--- src/rtl/tinyqv_fetch_pkg.sv ---
// Shared definitions for the TinyQV instruction prefetch path.
package tinyqv_fetch_pkg;

    localparam logic [1:0] INSTR_LEN_16 = 2'b01;
    localparam logic [1:0] INSTR_LEN_32 = 2'b10;

    typedef enum logic {
        FETCH_IDLE = 1'b0,
        FETCH_RUN  = 1'b1
    } fetch_state_e;

    function automatic logic is_compressed(input logic [1:0] opcode_lo);
        return opcode_lo != 2'b11;
    endfunction

    // One extra bit beyond the index distinguishes full from empty.
    function automatic int ptr_width(input int depth_log2);
        return depth_log2 + 1;
    endfunction

endpackage

--- src/rtl/tinyqv_prefetch_ram.sv ---
// Halfword storage for the prefetch queue: one write port, two read ports (head and head+1).
module tinyqv_prefetch_ram #(
    parameter int DEPTH_LOG2 = 2
) (
    input  logic                  clk,
    input  logic                  we,
    input  logic [DEPTH_LOG2-1:0] waddr,
    input  logic [15:0]           wdata,
    input  logic [DEPTH_LOG2-1:0] raddr0,
    input  logic [DEPTH_LOG2-1:0] raddr1,
    output logic [15:0]           rdata0,
    output logic [15:0]           rdata1
);

    logic [15:0] mem [2**DEPTH_LOG2];

    always_ff @(posedge clk) begin
        if (we) mem[waddr] <= wdata;
    end

    assign rdata0 = mem[raddr0];
    assign rdata1 = mem[raddr1];

endmodule

--- src/rtl/tinyqv_prefetch_queue.sv ---
// Circular halfword prefetch queue feeding the TinyQV decoder, with redirect/flush.
//   state      | meaning
//   FETCH_IDLE | fetcher not streaming; fetch_restart asserted, incoming data dropped
//   FETCH_RUN  | fetcher streaming; valid halfwords are written into the queue
module tinyqv_prefetch_queue
    import tinyqv_fetch_pkg::*;
#(
    parameter int DEPTH_LOG2   = 2,
    parameter int ADDR_HI      = 23,
    parameter int STALL_MARGIN = 0
) (
    input  logic               clk,
    input  logic               rstn,
    output logic [ADDR_HI:1]   fetch_addr,
    output logic               fetch_restart,
    output logic               fetch_stall,
    input  logic               fetch_started,
    input  logic               fetch_stopped,
    input  logic [15:0]        fetch_data,
    input  logic               fetch_ready,
    output logic [31:0]        instr,
    output logic               instr_ready,
    output logic [1:0]         instr_len,
    output logic [ADDR_HI:1]   pc,
    output logic [DEPTH_LOG2:0] count,
    input  logic               consume,
    input  logic               redirect,
    input  logic [ADDR_HI:1]   redirect_addr
);

    localparam int DEPTH = 1 << DEPTH_LOG2;
    localparam int PW    = ptr_width(DEPTH_LOG2);
    localparam logic [PW-1:0] FULL_CNT   = PW'(DEPTH);
    localparam logic [PW-1:0] STALL_IDLE = PW'(DEPTH - STALL_MARGIN);
    localparam logic [PW-1:0] STALL_RUN  = PW'(DEPTH - STALL_MARGIN - 1);

    fetch_state_e state, state_nxt;
    logic [PW-1:0]         rd_ptr, wr_ptr, count_w, next_count, len_w;
    logic [ADDR_HI:1]      pc_q;
    logic [DEPTH_LOG2-1:0] rd_idx, rd_idx1;
    logic [15:0]           head_lo, head_hi;
    logic                  running, full, compressed, do_write, do_consume;

    tinyqv_prefetch_ram #(.DEPTH_LOG2(DEPTH_LOG2)) u_ram (
        .clk    (clk),
        .we     (do_write),
        .waddr  (wr_ptr[DEPTH_LOG2-1:0]),
        .wdata  (fetch_data),
        .raddr0 (rd_idx),
        .raddr1 (rd_idx1),
        .rdata0 (head_lo),
        .rdata1 (head_hi)
    );

    assign rd_idx     = rd_ptr[DEPTH_LOG2-1:0];
    assign rd_idx1    = rd_idx + 1'b1;
    assign instr      = {head_hi, head_lo};
    assign count_w    = wr_ptr - rd_ptr;
    assign full       = count_w == FULL_CNT;
    assign running    = state == FETCH_RUN;
    assign compressed = is_compressed(head_lo[1:0]);
    assign instr_len  = compressed ? INSTR_LEN_16 : INSTR_LEN_32;
    assign len_w      = PW'(instr_len);
    assign instr_ready = (count_w >= PW'(2)) || (count_w == PW'(1) && compressed);

    assign do_write   = fetch_ready && running && !redirect && !full;
    assign do_consume = consume && instr_ready && !redirect;

    assign next_count = redirect ? '0
                      : count_w + PW'(do_write) - (do_consume ? len_w : '0);
    assign fetch_stall   = next_count >= (running ? STALL_RUN : STALL_IDLE);
    assign fetch_restart = !running && !redirect;
    assign fetch_addr    = pc_q + ADDR_HI'(count_w);
    assign pc            = pc_q;
    assign count         = count_w;

    always_comb begin
        state_nxt = state;
        if (redirect)                              state_nxt = FETCH_IDLE;
        else if (state == FETCH_IDLE && fetch_started) state_nxt = FETCH_RUN;
        else if (state == FETCH_RUN && fetch_stopped)  state_nxt = FETCH_IDLE;
    end

    always_ff @(posedge clk or negedge rstn) begin
        if (!rstn) state <= FETCH_IDLE;
        else       state <= state_nxt;
    end

    always_ff @(posedge clk or negedge rstn) begin
        if (!rstn) begin
            rd_ptr <= '0;
            wr_ptr <= '0;
            pc_q   <= '0;
        end else if (redirect) begin
            rd_ptr <= '0;
            wr_ptr <= '0;
            pc_q   <= redirect_addr;
        end else begin
            if (do_write) wr_ptr <= wr_ptr + 1'b1;
            if (do_consume) begin
                rd_ptr <= rd_ptr + len_w;
                pc_q   <= pc_q + ADDR_HI'(instr_len);
            end
        end
    end

    // A write arriving while full is dropped; a pop with no complete instruction is ignored.
    a_no_overrun: assert property (@(posedge clk) disable iff (!rstn)
        (fetch_ready && running && !redirect) |-> !full);
    a_legal_consume: assert property (@(posedge clk) disable iff (!rstn)
        (consume && !redirect) |-> instr_ready);

endmodule

--- config.mk ---
export PLATFORM = ihp-sg13g2
export DESIGN_NAME = tinyqv_prefetch_queue
export DESIGN_NICKNAME = d
export VERILOG_FILES = /design/src/rtl/tinyqv_fetch_pkg.sv /design/src/rtl/tinyqv_prefetch_ram.sv /design/src/rtl/tinyqv_prefetch_queue.sv
export SDC_FILE = /design/constraint.sdc
export NUM_CORES = 1
export LEC_CHECK = 0
export ABC_CLOCK_PERIOD_IN_PS = 2900
export BUFFER_PORTS_ARGS = -buffer_cell sg13g2_buf_1
export CAP_MARGIN = 10
export CORE_MARGIN = 20
export CORE_UTILIZATION = 51
export DETAILED_ROUTE_END_ITERATION = 16
export PLACE_DENSITY = 0.75
export REMOVE_ABC_BUFFERS = 1
export SLEW_MARGIN = 20
export SYNTH_ARGS = -nofsm -noshare
export SYNTH_HDL_FRONTEND = slang
export SYNTH_SLANG_ARGS = --single-unit
--- constraint.sdc ---
create_clock -name clk -period 2.9 [get_ports clk]
set_clock_uncertainty 0.1 [all_clocks]
set_input_delay 0.58 -clock clk [delete_from_list [all_inputs] [get_ports clk]]
set_output_delay 0.58 -clock clk [all_outputs]
set_load 0.02 [all_outputs]
==> results of run 1 <==
[cell usage in the layout, fill, tap and decap left out, drive strengths merged, types with 7 or more instances in the layout]
cell type	Yosys	final
a21oi	18	18
a22oi	28	28
and2	14	14
buf	59	203
dfrbpq	94	94
inv	17	19
mux2	72	72
mux4	32	32
nand2	37	37
nand3	31	31
nand3b	10	10
nand4	11	11
nor2	36	36
nor2b	13	13
nor3	23	23
o21ai	22	22
or4	7	7
tiehi	1	64
xnor2	32	32
[path summary, 6_finish.rpt]
kind	startpoint	to	slack, ns	cells after the start
max	rd_ptr[0]	fetch_addr[22]	0.18	9
min in group asynchronous	rstn	pc[11]	0.49	1
max reg2reg	rd_ptr[0]	pc[9]	0.75	8
max in group asynchronous	rstn	pc[19]	1.63	3
min reg2reg	u_ram.mem[3][4]	u_ram.mem[3][4]	0.23	1
min	u_ram.mem[3][4]	u_ram.mem[3][4]	0.23	1
[cells in the mapped netlist, types with 14 or more instances]
cell and count:
nor2_1 35, nor3_1 20, o21ai_1 22, inv_1 15
dfrbpq_1 94, a21oi_1 17, and2_1 14, mux4_1 32
buf_2 14, xnor2_1 32, nand2_1 36, mux2_1 72
buf_1 31, nand3_1 31, a22oi_1 28
[registers in the layout (all words and copies together), names as in the netlist]
register   count
wr_ptr         3
rd_ptr         3
pc            23
u_ram.mem     64
running        1
[report_power, final]
group	switching [mW]	internal, mW
logic	0.732	0.596
registers	0.127	1.97
clock network	0.393	0.827
[repair_timing]
action | in CTS | in global routing
setup buffers | 0 | 5
resized for setup | 0 | 1
setup endpoints to repair | 0 | 19
[stage by stage]
stage | setup TNS [ns] | instances | hold WS [ns] | total power [mW] | util (%)
2_1_floorplan | -4.57 | 587 | 0.209 | 3.02 | -
3_3_place_gp | 0 | 768 | 0.218 | 3.40 | 57.4
3_5_place_dp | 0 | 768 | 0.223 | 3.42 | 57.4
4_1_cts | 0 | 787 | 0.233 | 4.65 | 61.0
5_1_grt | 0 | 792 | 0.244 | 4.82 | 61.2
6_report | 0 | 792 | 0.229 | 4.65 | 61.2
[layout make-up]
type | instances | area share [%]
clock buffer | 17 | 5.78
tie | 64 | 3.58
inverter | 17 | 0.770
sequential | 94 | 35.5
timing repair buffer | 186 | 10.6
clock inverter | 2 | 0.0840
multi-input combinational | 412 | 43.7
[metal layers]
layer	vias to the layer above	GRT usage (%)	routed length (um)
Metal4	2	0.0757	681
Metal5	-	0	8
Metal1	2560	-	-
Metal2	2315	22.4	12200
Metal3	137	14.5	10800
[cell families after synthesis]
kind of cell    count (synthesis)
buf+inv                        76
simple gates                  198
flops                          94
other cells                     1
mux                           104
compound gates                 73
xor+xnor                       37
==> metrics.cfg, run 1 <==
[logic_synthesis]
synthMuxAreaShare_pct=22.7
postSynthCellCount=583
synth_top_area_share_pct=41.5
ys_warn_count=1
synthFlopType=dfrbpq_1
synth-compound-area-share_pct=6.67
synthDistinctLibCells=39
synth_xor_xnor_area_share_pct=4.83
seq_area_frac_synth_pct=41.5
yosys.area_share.simple_pct=16.6
synth_comb_area_leader=multiplexers
synth-seq-cells=94
synthTopCellsByArea=dfrbpq_1, mux2_1, mux4_1
avgSynthCellArea_um2=19.1
synth_top_area_cell=dfrbpq_1
synth_area_um2=11100

[pwr]
p_per_area_nw_per_um2=358
peakVddDrop_mv=6.89
leakage_nw=592

[routing]
num_vias=5014
drc=0
wl_per_cell_um=30.0
postRouteAntennaNets=0
wl_mm=23.7
drt_iter0_drc=296
drtPass1Iterations=4
viasPerCell=6.33

[floorplan]
die_x_um=188
rows=38
die_area_um2=35200
io_pins=132
initial_core_util_pct=52.5
die-height_um=188
core_region_area_um2=21200
taps=0

[worst_setup_path]
critPathTopFamily=compound AO/OA/AOI/OAI gates
cp_data_arrival_time_ns=2.04
cp.required_ns=2.22
crit_slowest_cell=a22oi_1
worst-path-buf-inv=3
critical-path-max-stage-delay_ns=0.33
worst-setup-path-type=register to primary output
path_cells=nor2b_2 > a21oi_1 > a22oi_1 > nand3_1 > buf_4 > buf_1 > a22oi_1 > xnor2_1 > buf_1
worstPathMaxFanout=8
cp-start-kind=register
end_kind=primary output

[outcome]
failed_checks=fanout limit
outcome=finished with violations

[cells_and_area]
regArea_um2=4600
layout.nets=838
fillers=1061
drive_above_1_share_pct=4.29
multi_input_area_um2=5660
num_antenna_cells=0
design_area_um2=13000
areaGrowthSynthToFinish_pct=16.6

[global_routing]
grt.overflow.total=0
antenna_found_initial=0
grt_pass1_wl_mm=36.7
grt_max_degree=17
grt_pass1_vias=5122
grt_use_total_pct=9.00

[sta]
fin_ws_ns=0.176
max_freq_mhz=367
period_share_pct=93.9
final_max_slew_viol_count=0
rsz0062_at_grt=no
worstMarginPinSlew_ns=0.476
setup_viol=0
relSlewSlack_pct=81.0
period_needed_ns=2.72
hold_viol=0
drv_fanout=1

[hold_path]
min_path_type=register to register

[placed_design]
portBuffers=131
gp_congestion=0.601
hpwl_mm=18.7
pre_cts_ws_ns=0.346
place_area_um2=12100

[clock_network]
cts_buffers=17
clockBufferDepth=2
clk_latency_ns=0.30
htree_levels=4
tritoncts=built
clk_pin_slew_worst_paths_ns=0.03
root_buffer=buf_8
cts.sinks=94
ctsHoldBuffers=0

[flow_run]
drv_cap=0

Power figures use the tool's default switching activity.
==> run 2, diff against run 1 <==
--- a/config.mk
+++ b/config.mk
@@ -10,9 +10,11 @@
 export CAP_MARGIN = 10
 export CORE_MARGIN = 20
 export CORE_UTILIZATION = 51
+export CTS_CLUSTER_DIAMETER = 150
 export DETAILED_ROUTE_END_ITERATION = 16
 export PLACE_DENSITY = 0.75
 export REMOVE_ABC_BUFFERS = 1
+export SETUP_SLACK_MARGIN = 0.4
 export SLEW_MARGIN = 20
 export SYNTH_ARGS = -nofsm -noshare
 export SYNTH_HDL_FRONTEND = slang
==> metrics.cfg, run 2 (synthesis results as in run 1) <==
[sta]
holdWs_ns=0.230  ; was 0.229 ns
period_needed_ns=2.45  ; was 2.72 ns
setup_tns_ns=0  ; unchanged
final_max_slew_viol_count=0  ; unchanged
worstMarginPinSlew_ns=0.489  ; was 0.476 ns
period_share_pct=84.3  ; was 93.9%
setup_viol=0  ; unchanged
rsz0062_at_grt=yes  ; was no
drv_fanout=1  ; unchanged
max_freq_mhz=409  ; was 367 MHz
hold_viol=0  ; unchanged
relSlewSlack_pct=80.5  ; was 81.0%

[floorplan]
core_region_area_um2=21200  ; unchanged
initial_core_util_pct=52.5  ; unchanged
io_pins=132  ; unchanged
die_x_um=188  ; unchanged
rows=38  ; unchanged
die-height_um=188  ; unchanged
taps=0  ; unchanged
die_area_um2=35200  ; unchanged

[global_routing]
grt_pass1_wl_mm=37.4  ; was 36.7 mm
grt_max_degree=17  ; unchanged
grt_pass1_vias=5210  ; was 5,122
grt_use_total_pct=9.18  ; was 9.00%
grt.overflow.total=0  ; unchanged
antenna_found_initial=0  ; unchanged

[routing]
postRouteAntennaNets=0  ; unchanged
drtPass1Iterations=4  ; unchanged
viasPerCell=6.33  ; about the same
wl_per_cell_um=30.0  ; about the same
wl_mm=24.5  ; was 23.7 mm
drt_iter0_drc=352  ; was 296
num_vias=5174  ; was 5,014
drc=0  ; unchanged

[cells_and_area]
fillers=1040  ; was 1,061
num_antenna_cells=0  ; unchanged
multi_input_area_um2=5680  ; was 5660 um^2
regArea_um2=4610  ; was 4600 um^2
final_cell_mix=buf_1, dfrbpq_1, mux2_1  ; unchanged
layout.nets=864  ; was 838
largest_reg_flops=64  ; unchanged
drive_above_1_share_pct=6.60  ; was 4.29%
final_common_cell=buf_1  ; unchanged
areaGrowthSynthToFinish_pct=19.1  ; was 16.6%
top_register=u_ram.mem  ; unchanged

[placed_design]
portBuffers=131  ; unchanged
gp_congestion=0.601  ; unchanged
hpwl_mm=18.7  ; unchanged

[pwr]
leakage_nw=580  ; was 592 nW
peakVddDrop_mv=2.89  ; was 6.89 mV
p_per_area_nw_per_um2=356  ; was 358 nW/um^2

[worst_setup_path]
cp.required_ns=2.22  ; about the same
cp_data_arrival_time_ns=1.77  ; was 2.04 ns
worstPathMaxFanout=8  ; unchanged
critPathTopFamily=compound AO/OA/AOI/OAI gates  ; unchanged
crit_slowest_cell=dfrbpq_2  ; was a22oi_1
crit_start=rd_ptr[0]  ; unchanged
r2r-start=rd_ptr[0]  ; unchanged
worst-setup-path-type=register to primary output  ; unchanged
cp-start-kind=register  ; unchanged
end_kind=primary output  ; unchanged
rrSetupSlack_ns=0.87  ; was 0.75 ns
critical-path-max-stage-delay_ns=0.26  ; was 0.33 ns
worst-path-buf-inv=4  ; was 3
path_cells=buf_8 > nand2b_1 > a21oi_2 > o21ai_1 > buf_1 > a21oi_2 > buf_2 > a22oi_1 > xnor2_1 > buf_2  ; was nor2b_2 > a21oi_1 > a22oi_1 > nand3_1 > buf_4 > buf_1 > a22oi_1 > xnor2_1 > buf_1

[outcome]
failed_checks=fanout limit  ; unchanged
outcome=finished with violations  ; unchanged

[clock_network]
clk_pin_slew_worst_paths_ns=0.03  ; about the same
cts_buffers=17  ; unchanged
htree_levels=4  ; unchanged
root_buffer=buf_8  ; unchanged
cts.sinks=94  ; unchanged
clockBufferDepth=2  ; unchanged
clk_latency_ns=0.30  ; about the same
tritoncts=built  ; unchanged

[hold_path]
min_path_type=register to register  ; unchanged
hp-start=u_ram.mem[3][4]  ; unchanged

[flow_run]
drv_cap=0  ; unchanged

run 2: cell types whose count changed in the layout (fill, tap and decap cells not counted), moves of 3 or more:
cell | before | now
buf_1 | 180 | 193
buf_2 | 4 | 15
buf_8 | 1 | 4
dfrbpq_1 | 94 | 91
dfrbpq_2 | 0 | 3
run 2: timing repair:
action | in CTS | in global routing
hold buffers | 0 | 0
pin swaps | 8 | 11
endpoints found under the setup margin | 21 | 27
setup buffers | 13 | 18
resized for setup | 6 | 19
run 2: where the power goes:
part           switching, mW  total (mW)  internal [mW]
Sequential             0.129        2.10           1.97
Clock                  0.392        1.22          0.827
Combinational          0.761        1.39          0.634
Total                   1.28        4.71           3.43
run 2: worst paths after layout:
kind,depth (start not counted),to
setup / recovery,10,fetch_addr[13]
hold / removal,1,u_ram.mem[3][4]
setup reg to reg,9,pc[9]
hold reg to reg,1,u_ram.mem[3][4]
max in group asynchronous,3,wr_ptr[2]
min in group asynchronous,1,pc[11]
run 2: stage by stage:
step / power [mW] / utilization [%] / instances / worst slack [ns] / area, um^2
floorplan: 3.02 / - / 587 / -0.242 / 10800
global placement: 3.40 / 57.4 / 768 / 0.423 / 12100
detailed placement: 3.42 / 57.4 / 768 / 0.346 / 12100
CTS: 4.68 / 61.5 / 800 / 0.401 / 13000
global route: 4.89 / 62.5 / 818 / 0.373 / 13200
finish: 4.71 / 62.5 / 818 / 0.454 / 13200
run 2: layout make-up:
class                           count  area share [%]
Clock buffer                       17            5.66
Clock inverter                      2          0.0823
Inverter                           17           0.754
Multi-Input combinational cell    412            42.9
Sequential cell                    94            34.8
Tie cell                           64            3.51
Timing Repair Buffer              212            12.3
run 2: routing by layer:
metal | routed length, um | vias to the layer above | track usage, % | share of wire [%]
Metal1 | - | 2613 | - | -
Metal3 | 11000 | 171 | 14.6 | 45
Metal5 | 41 | - | 0 | 0.17
Metal4 | 987 | 8 | 0.454 | 4.0
Metal2 | 12500 | 2382 | 22.7 | 51
==> run 3, diff against run 2 <==
--- a/config.mk
+++ b/config.mk
@@ -5,7 +5,7 @@
 export SDC_FILE = /design/constraint.sdc
 export NUM_CORES = 1
 export LEC_CHECK = 0
-export ABC_CLOCK_PERIOD_IN_PS = 2900
+export ABC_CLOCK_PERIOD_IN_PS = 2450
 export BUFFER_PORTS_ARGS = -buffer_cell sg13g2_buf_1
 export CAP_MARGIN = 10
 export CORE_MARGIN = 20
==> constraint.sdc (replaced) <==
create_clock -name clk -period 2.45 [get_ports clk]
set_clock_uncertainty 0.1 [all_clocks]
set_input_delay 0.49 -clock clk [delete_from_list [all_inputs] [get_ports clk]]
set_output_delay 0.49 -clock clk [all_outputs]
set_load 0.02 [all_outputs]
==> metrics.cfg, run 3 (synthesis results as in run 1) <==
[cells_and_area]
drive_above_1_share_pct=12.3  ; was 6.60%
largest_reg_flops=64  ; unchanged
fillers=1028  ; was 1,040
num_antenna_cells=0  ; unchanged
final_common_cell=buf_1  ; unchanged
layoutNonFillerInstCount=840  ; was 818
design_area_um2=13600  ; was 13,200 um^2
layout.nets=886  ; was 864
top_register=u_ram.mem  ; unchanged
final_cell_mix=buf_1, dfrbpq_1, mux2_1  ; unchanged
areaGrowthSynthToFinish_pct=22.5  ; was 19.1%

[sta]
period_share_pct=93.5
relSlewSlack_pct=86.4  ; was 80.5%
worstMarginPinSlew_ns=0.342  ; was 0.489 ns
drv_fanout=1  ; unchanged
hold_viol=0  ; unchanged
max_freq_mhz=437
holdWs_ns=0.231  ; was 0.230 ns
setup_viol=0  ; unchanged
fin_ws_ns=0.159  ; was 0.454 ns
period_needed_ns=2.29
rsz0062_at_grt=yes  ; unchanged
final_max_slew_viol_count=0  ; unchanged

[worst_setup_path]
rrSetupSlack_ns=0.51  ; was 0.87 ns
worstPathMaxFanout=5  ; was 8
worst-setup-path-type=register to primary output  ; unchanged
cp_data_arrival_time_ns=1.70  ; was 1.77 ns
cp.required_ns=1.86  ; was 2.22 ns
end_kind=primary output  ; unchanged
cp-start-kind=register  ; unchanged

[clock_network]
cts_buffers=17  ; unchanged
ctsHoldBuffers=0  ; unchanged
clockBufferDepth=2  ; unchanged
clk_pin_slew_worst_paths_ns=0.03  ; about the same
cts.sinks=94  ; unchanged
htree_levels=4  ; unchanged
root_buffer=buf_8  ; unchanged
tritoncts=built  ; unchanged
clk_latency_ns=0.30  ; about the same

[placed_design]
portBuffers=131  ; unchanged
gp_congestion=0.594  ; was 0.601
place_area_um2=12200  ; was 12,100 um^2
pre_cts_ws_ns=0.148  ; was 0.346 ns
hpwl_mm=19.0  ; was 18.7 mm
dp.cells=775  ; was 768

[floorplan]
die_x_um=188  ; unchanged
io_pins=132  ; unchanged
initial_core_util_pct=52.5  ; unchanged
die-height_um=188  ; unchanged
die_area_um2=35200  ; unchanged
rows=38  ; unchanged
taps=0  ; unchanged
core_region_area_um2=21200  ; unchanged

[pwr]
leakage_nw=565  ; was 580 nW
p_per_area_nw_per_um2=424  ; was 356 nW/um^2
peakVddDrop_mv=5.40  ; was 2.89 mV
total_power_mw=5.77  ; was 4.71 mW

[global_routing]
antenna_found_initial=0  ; unchanged
grt_use_total_pct=9.44  ; was 9.18%
grt_pass1_wl_mm=38.2  ; was 37.4 mm
grt.overflow.total=0  ; unchanged
grt_max_degree=17  ; unchanged
grt_pass1_vias=5297  ; was 5,210

[routing]
drc=0  ; unchanged
wl_mm=25.4  ; was 24.5 mm
drtPass1Iterations=5  ; was 4
drt_iter0_drc=375  ; was 352
wl_per_cell_um=30.2  ; was 30.0 um
viasPerCell=6.37  ; was 6.33
num_vias=5354  ; was 5,174
postRouteAntennaNets=0  ; unchanged

[outcome]
outcome=finished with violations  ; unchanged
failed_checks=fanout limit  ; unchanged

[flow_run]
drv_cap=0  ; unchanged

[hold_path]
min_path_type=register to register  ; unchanged

run 3: cell types whose count changed in the layout (fill, tap and decap cells not counted), moves of 3 or more:
cell      delta
buf_2       +28
buf_1       -15
buf_8        +6
dfrbpq_1     -4
dfrbpq_2     +4
buf_4        +3
run 3: layout make-up:
cell class	count	area, um^2	area share, %
Clock buffer	17	749	5.51
Timing Repair Buffer	234	1950	14.3
Inverter	17	107	0.786
Clock inverter	2	10.9	0.0800
Sequential cell	94	4620	33.9
Tie cell	64	464	3.41
Multi-Input combinational cell	412	5710	41.9
run 3: critical path, cell delays in order, from the launching register on:
cell      delay (ns)
dfrbpq_2        0.23
buf_8           0.10
nand2b_2        0.09
a21oi_2         0.06
o21ai_1         0.19
nand3_1         0.16
buf_8           0.13
buf_8           0.08
a22oi_1         0.11
xnor2_1         0.12
buf_2           0.13
run 3: final timing paths:
| path | from | to | depth (start not counted) |
|---|---|---|---|
| max | rd_ptr[0] | fetch_addr[23] | 10 |
| min | u_ram.mem[1][7] | u_ram.mem[1][7] | 1 |
| max reg2reg | rd_ptr[0] | pc[15] | 11 |
| min reg2reg | u_ram.mem[1][7] | u_ram.mem[1][7] | 1 |
| max in group asynchronous | rstn | rd_ptr[1] | 3 |
| min in group asynchronous | rstn | pc[14] | 1 |
run 3: what timing repair did:
item                       in CTS  in global routing
gates resized for setup        55                 19
setup endpoints to repair      37                 41
pin swaps                      22                 16
setup buffers                  34                 12
run 3: report_power, final:
group	switching (mW)	internal, mW
Sequential	0.149	2.33
Clock	0.461	0.979
Combinational	0.957	0.886
Total	1.57	4.20
run 3: routing by layer:
metal	wire length, um	part of all wire, %	GRT usage (%)	vias to the layer above
Metal2	13000	51	23.7	2498
Metal1	-	-	-	2663
Metal5	32	0.13	0	-
Metal3	11200	44	14.9	191
Metal4	1060	4.2	0.214	2
run 3: per-stage QoR:
stage                     utilization (%)  setup TNS, ns
after global routing                 64.3              0
after detailed placement             57.7              0
after CTS                            63.6              0
after global placement               57.7              0
final                                64.3              0
after floorplan                         -         -25.99
